$ cat src/rtl/dmem_arbiter_pkg.sv
// Shared widths, write-type encodings and state type for the data-memory arbiter.
package dmem_arbiter_pkg;
  localparam int MEMORY_ADDR_W      = 32;
  localparam int MEMORY_DATA_W      = 32;
  localparam int MEMORY_WRITE_TYP_W = 2;
  localparam int DMEM_ARB_NREQ      = 2;

  localparam logic [MEMORY_WRITE_TYP_W-1:0] WTYP_BU   = 2'd0;
  localparam logic [MEMORY_WRITE_TYP_W-1:0] WTYP_HU   = 2'd1;
  localparam logic [MEMORY_WRITE_TYP_W-1:0] WTYP_WORD = 2'd2;

  typedef enum logic {ARB_IDLE, ARB_HOLD} arb_state_e;

  function automatic logic [1:0] onehot2(input logic idx);
    return idx ? 2'b10 : 2'b01;
  endfunction
endpackage

$ cat src/rtl/rr_arbiter2.sv
// Two-way round-robin arbiter: on contention the port that did not win last time gets the grant.
module rr_arbiter2 (
  input  logic [1:0] valid,
  input  logic       last_grant,
  output logic [1:0] grant
);
  always_comb begin
    grant = 2'b00;
    if (&valid) grant = last_grant ? 2'b01 : 2'b10;
    else        grant = valid;
  end
endmodule

$ cat src/rtl/dmem_arbiter.sv
// Arbitrates the single-port dmem between the core LSU (port 0) and debug/loader (port 1),
// with one registered response slot that can drain and refill in the same cycle.
module dmem_arbiter
  import dmem_arbiter_pkg::*;
#(
  parameter int ADDR_W = MEMORY_ADDR_W,
  parameter int DATA_W = MEMORY_DATA_W,
  parameter int TYP_W  = MEMORY_WRITE_TYP_W
) (
  input  logic                       clk,
  input  logic                       rst,
  input  logic [DMEM_ARB_NREQ-1:0]   req_valid,
  output logic [DMEM_ARB_NREQ-1:0]   req_ready,
  input  logic [DMEM_ARB_NREQ-1:0]   req_we,
  input  logic [2*ADDR_W-1:0]        req_addr,
  input  logic [2*DATA_W-1:0]        req_wdata,
  input  logic [2*TYP_W-1:0]         req_wtyp,
  output logic [DMEM_ARB_NREQ-1:0]   rsp_valid,
  input  logic [DMEM_ARB_NREQ-1:0]   rsp_ready,
  output logic [DATA_W-1:0]          rsp_rdata,
  output logic [ADDR_W-1:0]          mem_addr,
  output logic [DATA_W-1:0]          mem_wdata,
  output logic                       mem_wenable,
  output logic [TYP_W-1:0]           mem_wtyp,
  input  logic [DATA_W-1:0]          mem_rdata
);
  arb_state_e state;
  logic       rsp_port;
  logic       last_grant;
  logic [1:0] grant;
  logic [1:0] accept;
  logic       can_issue;
  logic       any_acc;
  logic       sel;

  rr_arbiter2 u_rr (
    .valid      (req_valid),
    .last_grant (last_grant),
    .grant      (grant)
  );

  // The slot may be refilled in the same cycle its owner consumes it.
  assign can_issue = (state == ARB_IDLE) | rsp_ready[rsp_port];
  assign req_ready = can_issue ? grant : 2'b00;
  assign accept    = req_valid & req_ready;
  assign any_acc   = |accept;
  assign sel       = any_acc & accept[1];

  // With no accept the mux rests on port 0 so the address stays stable.
  assign mem_addr    = sel ? req_addr[ADDR_W +: ADDR_W]   : req_addr[0 +: ADDR_W];
  assign mem_wdata   = sel ? req_wdata[DATA_W +: DATA_W]  : req_wdata[0 +: DATA_W];
  assign mem_wtyp    = sel ? req_wtyp[TYP_W +: TYP_W]     : req_wtyp[0 +: TYP_W];
  assign mem_wenable = any_acc & req_we[sel] & ~rst;

  // last_grant resets to 1 so port 0 wins the first contended cycle.
  always_ff @(posedge clk or posedge rst) begin
    if (rst) begin
      state      <= ARB_IDLE;
      rsp_valid  <= '0;
      rsp_rdata  <= '0;
      rsp_port   <= 1'b0;
      last_grant <= 1'b1;
    end else if (any_acc) begin
      state      <= ARB_HOLD;
      rsp_valid  <= onehot2(sel);
      rsp_rdata  <= req_we[sel] ? '0 : mem_rdata;
      rsp_port   <= sel;
      last_grant <= sel;
    end else if (state == ARB_HOLD && rsp_ready[rsp_port]) begin
      state     <= ARB_IDLE;
      rsp_valid <= '0;
    end
  end
endmodule

$ cat config.mk
export PLATFORM = asap7
export DESIGN_NAME = dmem_arbiter
export DESIGN_NICKNAME = d
export VERILOG_FILES = /design/src/rtl/dmem_arbiter_pkg.sv /design/src/rtl/rr_arbiter2.sv /design/src/rtl/dmem_arbiter.sv
export SDC_FILE = /design/constraint.sdc
export NUM_CORES = 1
export LEC_CHECK = 0
export ABC_AREA = 1
export BUFFER_PORTS_ARGS = -buffer_cell BUFx2_ASAP7_75t_R
export CORE_MARGIN = 1.2
export CORE_UTILIZATION = 37
export CORNER = TC
export DETAILED_ROUTE_END_ITERATION = 7
export PLACE_DENSITY = 0.78
export RECOVER_POWER = 100
export SYNTH_ARGS = -nofsm -noshare
export SYNTH_HDL_FRONTEND = slang
export SYNTH_SLANG_ARGS = --single-unit
$ cat constraint.sdc
# times in ps, capacitances in fF
create_clock -name clk -period 290 [get_ports clk]
set_input_delay 58 -clock clk [delete_from_list [all_inputs] [get_ports clk]]
set_output_delay 58 -clock clk [all_outputs]
set_load 0.5 [all_outputs]
==> results of run 1 <==
## kinds of logic after synthesis
kind of cell / share of synthesized area [%]
other: 0.104
AND/OR/NAND/NOR: 30.0
buffers and inverters: 11.1
AO/OA/AOI/OAI: 25.6
flip-flops: 33.3
## worst max-delay path by stage
stage                     startpoint  slack, ps            end
after floorplan             rsp_port        -31    mem_wenable
after global placement      rsp_port         -5  mem_wdata[19]
after detailed placement    rsp_port         -9  mem_wdata[19]
after CTS                   rsp_port        -70   mem_addr[21]
after global routing        rsp_port        -85  mem_wdata[26]
final                       rsp_port        -74  mem_wdata[19]
## critical path, cell delays in order (launching register included)
cell and delay, ps:
DFFASRHQNx1 77, INVx2 16, NOR2x1 17, OAI21x1 17, BUFx3 24, NAND2x2 15, BUFx6f 24, BUFx6f 22
AO21x1 22, BUFx3 17
## power by group
group	total (W)	internal [W]	switching, W
Clock	0.0000988	0.0000431	0.0000556
Combinational	0.000968	0.000520	0.000448
Sequential	0.000265	0.000238	0.0000262
## per-layer routing
layer / wire (µm) / share of wire (%) / GRT usage [%]
M7: 0 / 0 / 0
M6: 0 / 0 / 0
M5: 140 / 8.4 / 4.42
M4: 334 / 20 / 5.57
M3: 736 / 44 / 19.1
M2: 462 / 28 / 20.9
## state kept, by name, indices dropped and copies added, names as in the netlist
| name | cells |
|---|---|
| rsp_port | 1 |
| rsp_valid | 2 |
| state | 1 |
| last_grant | 1 |
| rsp_rdata | 32 |
## area by class of cell
cell class / instances / area [µm²] / area share [%]
inverter: 49 / 2.27 / 3.04
tie: 37 / 1.62 / 2.16
tap: 76 / 2.22 / 2.96
clock buffer: 7 / 0.714 / 0.954
multi-input combinational: 253 / 24.7 / 33.0
sequential: 37 / 14.0 / 18.7
timing repair buffer: 328 / 29.2 / 39.0
clock inverter: 1 / 0.117 / 0.156
## stage by stage
| stage | power [W] | cells | hold WS (ps) | instance area [µm²] |
|---|---|---|---|---|
| finish | 0.00133 | 788 | 16.7 | 74.9 |
| global route | 0.00138 | 788 | 14.4 | 74.9 |
| detailed placement | 0.000995 | 747 | 56.6 | 65.9 |
| CTS | 0.00113 | 758 | 18.0 | 67.8 |
| floorplan | 0.000742 | 407 | 54.8 | 44.0 |
| global placement | 0.000988 | 747 | 57.0 | 65.9 |
## synth_stat cells
cell	instances	area, µm²
AO21x1	70	6.12
NAND2x1	70	6.12
AND3x1	66	5.77
INVx1	48	2.10
OAI21x1	38	4.43
DFFASRHQNx1	37	14.0
BUFx2	26	1.90
NOR2x1	4	0.350
AOI21x1	2	0.233
BUFx3	2	0.175
BUFx6f	2	0.292
BUFx4f	1	0.117
INVx4	1	0.0875
NAND3x1	1	0.160
NOR3x1	1	0.160
OR3x1	1	0.0875
TIEHIx1	1	0.0437
## repair_timing
item | 4_1_cts | 5_1_grt
cloned | 0 | 16
gates resized for setup | 46 | 119
setup endpoints to repair | 69 | 101
pin swaps | 34 | 41
setup buffers | 4 | 15
==> impl_metrics.env, run 1 <==
export IMPL_status="finished, violations left"
export IMPL_violations="negative setup slack"
export IMPL_regToRegEndpoint="rsp_rdata[20]"
export IMPL_die_area_um2=171
export IMPL_setup_viol=100
export IMPL_grt_use_total_pct=10.1
export IMPL_final_cell_mix="BUFx2 (214), BUFx3 (81), AO21x1 (70)"
export IMPL_io_buffers=274
export IMPL_fmax_mhz=2750
export IMPL_drtIter0Drc=77
export IMPL_gp_congestion=0.578
export IMPL_remaining_drc_errors=0
export IMPL_ys_types=17
export IMPL_critPathCaptureType="output pin"
export IMPL_clock_sinks=37
export IMPL_p_leak_nw=63.0
export IMPL_dieWidth_um=13.1
export IMPL_layout_min_cycle_time_ps=364
export IMPL_peakVddDrop_mv=7.97
export IMPL_syn2layout_area_growth_pct=77.5
export IMPL_grt_pass1_vias=4410
export IMPL_die_h_um=13.1
export IMPL_diodes=0
export IMPL_vias_per_cell=6.30
export IMPL_cts_hold_buffers=0
export IMPL_power_density_nw_per_um2=17800
export IMPL_wl_per_cell_um=2.12
export IMPL_grt_max_degree=67
export IMPL_fin_util_pct=69.0
export IMPL_fin_tns_setup_ps=-5036
export IMPL_r2r_cells=11
export IMPL_ys_seq_area_share_pct=33.3
export IMPL_finalHoldViolCount=0
export IMPL_synthCells=371
export IMPL_path_clk_slew_ps=41
export IMPL_fin_nets=883
export IMPL_critPathMaxFanout=11
export IMPL_timing_final_ws_setup_ps=-73.9
export IMPL_timing_rr_start="rsp_port"
export IMPL_critPathKind="register to output pin"
export IMPL_dp_slack_ps=-8.92
export IMPL_arrival_ps=306
export IMPL_drtPass1Iterations=4
export IMPL_grt_pass1_wl_mm=2.23
export IMPL_drt_total_wl_mm=1.67
export IMPL_fillers=535
export IMPL_required_ps=232
export IMPL_vias=4966
export IMPL_clk_latency_ps=52
export IMPL_skew_ps=3.11
export IMPL_relSlewSlack_pct=71.4
export IMPL_hold_path_startpoint="mem_rdata[6]"
export IMPL_io_pins=275
export IMPL_cts_root_buffer="BUFx2"
export IMPL_maxCapViolCount=0
export IMPL_worst_slew_pin_transition_ps=91.6
export IMPL_whs_endpoint="rsp_rdata[6]"
export IMPL_cts_inserted_buffers=5
export IMPL_htree_levels=2
export IMPL_drive_gt1_share_pct=50.7
export IMPL_initial_core_util_pct=38.8
export IMPL_yosysWarnings=1
export IMPL_min_path_type="primary input to register"
export IMPL_coreArea_um2=109
export IMPL_clockBufferDepth=2
export IMPL_grt_ovfl_total=0
export IMPL_fp_row_count=38
export IMPL_drv_slew=0
export IMPL_final_common_cell="BUFx2"
export IMPL_critPathLaunchType="register"
export IMPL_r2r_slack_ps=-14
export IMPL_hold_depth=3
export IMPL_hpwl_mm=1.27
export IMPL_postRouteAntennaNets=0
export IMPL_period_share_pct=125
export IMPL_cts_tree="built"
export IMPL_syn_area_per_cell_um2=0.114
export IMPL_synth_seq_cells=37
export IMPL_rsz0062_at_grt="true"
export IMPL_syn_area_um2=42.2
(Power assumes the default switching activity.)
==> run 2, diff against run 1 <==
--- a/config.mk
+++ b/config.mk
@@ -10,6 +10,7 @@
 export CORE_MARGIN = 1.2
 export CORE_UTILIZATION = 37
 export CORNER = TC
+export CTS_CLUSTER_DIAMETER = 40
 export DETAILED_ROUTE_END_ITERATION = 7
 export PLACE_DENSITY = 0.78
 export RECOVER_POWER = 100
==> constraint.sdc (replaced) <==
# times in ps, capacitances in fF
create_clock -name clk -period 290 [get_ports clk]
set_input_delay 58 -clock clk [delete_from_list [all_inputs] [get_ports clk]]
set_output_delay 58 -clock clk [all_outputs]
set_load 10 [all_outputs]
==> run 2 against run 1 <==
Net effect: the flow still finishes with violations (negative setup slack); sequential power barely moved; power increased by 50%; non-clock buffer count fell by 5; combinational power rose by 69%.
==> impl_metrics.env, run 2 (synthesized netlist as in run 1, its figures left out) <==
export IMPL_vias_per_cell=6.51
export IMPL_critPathCaptureType="output pin"
export IMPL_drive_gt1_share_pct=60.2
export IMPL_whs_endpoint="rsp_rdata[24]"
export IMPL_critPathMaxFanout=18
export IMPL_drv_slew=0
export IMPL_timing_final_ws_setup_ps=-76.7
export IMPL_place_area_um2=67.4
export IMPL_grt_pass1_vias=4786
export IMPL_fin_util_pct=73.0
export IMPL_gp_congestion=0.576
export IMPL_hold_depth=3
export IMPL_skew_ps=3.35
export IMPL_largest_reg_flops=32
export IMPL_hold_path_startpoint="mem_rdata[24]"
export IMPL_grt_ovfl_total=0
export IMPL_period_share_pct=126
export IMPL_layout_min_cycle_time_ps=367
export IMPL_peakVddDrop_mv=13.0
export IMPL_io_pins=275
export IMPL_fp_row_count=38
export IMPL_clockBufferDepth=2
export IMPL_clock_sinks=37
export IMPL_r2r_slack_ps=-24
export IMPL_route_m4_wl_um=334
export IMPL_relSlewSlack_pct=57.4
export IMPL_coreArea_um2=109
export IMPL_busiest_layer="M2"
export IMPL_p_leak_nw=70.6
export IMPL_largest_register="rsp_rdata"
export IMPL_final_cell_mix="BUFx2 (212), BUFx6f (82), AO21x2 (67)"
export IMPL_use_m2_pct=23.8
export IMPL_fmax_mhz=2730
export IMPL_finalHoldViolCount=0
export IMPL_postRouteAntennaNets=0
export IMPL_r2r_cells=12
export IMPL_cts_inserted_buffers=5
export IMPL_design_area_um2=79.3
export IMPL_m3_usage_pct=23.3
export IMPL_diodes=0
export IMPL_crit_buf_inv=4
export IMPL_cpMostUsedCell="BUFx6f"
export IMPL_die_h_um=13.1
export IMPL_use_m4_pct=6.26
export IMPL_route_m3_wl_um=789
export IMPL_fin_nets=879
export IMPL_rsz0062_at_grt="true"
export IMPL_critPathLaunchType="register"
export IMPL_htree_levels=2
export IMPL_regToRegEndpoint="rsp_rdata[25]"
export IMPL_cpPeakStageDelay_ps=76
export IMPL_worst_slew_pin_transition_ps=136
export IMPL_hpwl_mm=1.30
export IMPL_min_path_type="primary input to register"
export IMPL_power_density_nw_per_um2=25100
export IMPL_final_common_cell="BUFx2"
export IMPL_vias=5101
export IMPL_arrival_ps=309
export IMPL_path_clk_slew_ps=37
export IMPL_crit_chain="INVx2, NOR2x1, OAI21x1, BUFx6f, BUFx6f, AND3x1, AO21x2, BUFx6f"
export IMPL_cts_root_buffer="BUFx2"
export IMPL_top_regs="rsp_rdata: 32 flops, rsp_valid: 2 flops"
export IMPL_power_total_w=0.00199
export IMPL_wl_per_cell_um=2.30
export IMPL_initial_core_util_pct=38.8
export IMPL_syn2layout_area_growth_pct=88.0
export IMPL_cpLargestDelayFamily="buffers and inverters"
export IMPL_wl_m2_um=504
export IMPL_status="finished, violations left"
export IMPL_timing_rr_start="rsp_port"
export IMPL_critPathKind="register to output pin"
export IMPL_fillers=509
export IMPL_io_buffers=274
export IMPL_drt_total_wl_mm=1.80
export IMPL_violations="negative setup slack"
export IMPL_cts_tree="built"
export IMPL_remaining_drc_errors=0
export IMPL_setup_viol=101
export IMPL_clk_latency_ps=52
export IMPL_die_area_um2=171
export IMPL_drtPass1Iterations=4
export IMPL_maxCapViolCount=0
export IMPL_whs_ps=18.5
export IMPL_required_ps=232
export IMPL_cts_hold_buffers=0
export IMPL_grt_pass1_wl_mm=2.58
export IMPL_drtIter0Drc=73
export IMPL_slowest_stage="DFFASRHQNx1"
export IMPL_grt_use_total_pct=12.0
export IMPL_grt_max_degree=35
export IMPL_dieWidth_um=13.1
run 2: metrics by stage:
step / worst slack (ps) / setup TNS [ps] / instances
6_report: -76.7 / -5472 / 784
5_1_grt: -89.2 / -6637 / 784
3_5_place_dp: -38.5 / -2310 / 753
4_1_cts: -74.7 / -4808 / 783
2_1_floorplan: -54.3 / -1694 / 407
3_3_place_gp: -33.4 / -1890 / 753
run 2: layout make-up:
type                       instances  area (µm²)  area share, %
clock buffer                       7       0.612          0.772
sequential                        37        14.0           17.7
clock inverter                     1      0.0729         0.0919
tap                               76        2.22           2.79
multi-input combinational        254        26.0           32.7
tie                               37        1.62           2.04
inverter                          49        2.26           2.85
timing repair buffer             323        32.5           41.0
run 2: layer usage:
metal	share of wire, %	up-vias
M1	-	1846
M6	0	2
M2	28	2578
M7	0	-
M3	44	519
M4	19	152
M5	9.7	4
run 2: worst max-delay path by stage:
stage	from	to	slack (ps)	cells after the start
final	rsp_port	mem_wdata[7]	-77	8
after global routing	rsp_port	mem_wenable	-89	10
after CTS	rsp_port	mem_wenable	-75	10
after detailed placement	rsp_port	mem_addr[10]	-38	7
after global placement	rsp_port	mem_addr[14]	-33	7
after floorplan	rsp_port	mem_wenable	-54	8
run 2: report_power, final:
group / internal, W / leakage, nW / total, W / switching [W]
Combinational: 0.000625 / 63.8 / 0.00164 / 0.00102
Sequential: 0.000239 / 6.03 / 0.000265 / 0.0000262
Clock: 0.0000339 / 0.725 / 0.0000852 / 0.0000513
run 2: timing repair:
| action | in CTS | in global routing |
|---|---|---|
| gates resized for setup | 277 | 19 |
| pin swaps | 10 | 1 |
| endpoints found under the hold margin | 0 | 0 |
| gates cloned | 13 | 1 |
| setup endpoints to repair | 100 | 106 |
| setup buffers | 10 | 6 |
run 2: worst reg2reg max path, delay by kind of cell (launching register included):
kind / cells / stage delay [ps]
compound gates: 3 / 48
flops: 1 / 76
simple gates: 2 / 31
buf+inv: 7 / 142
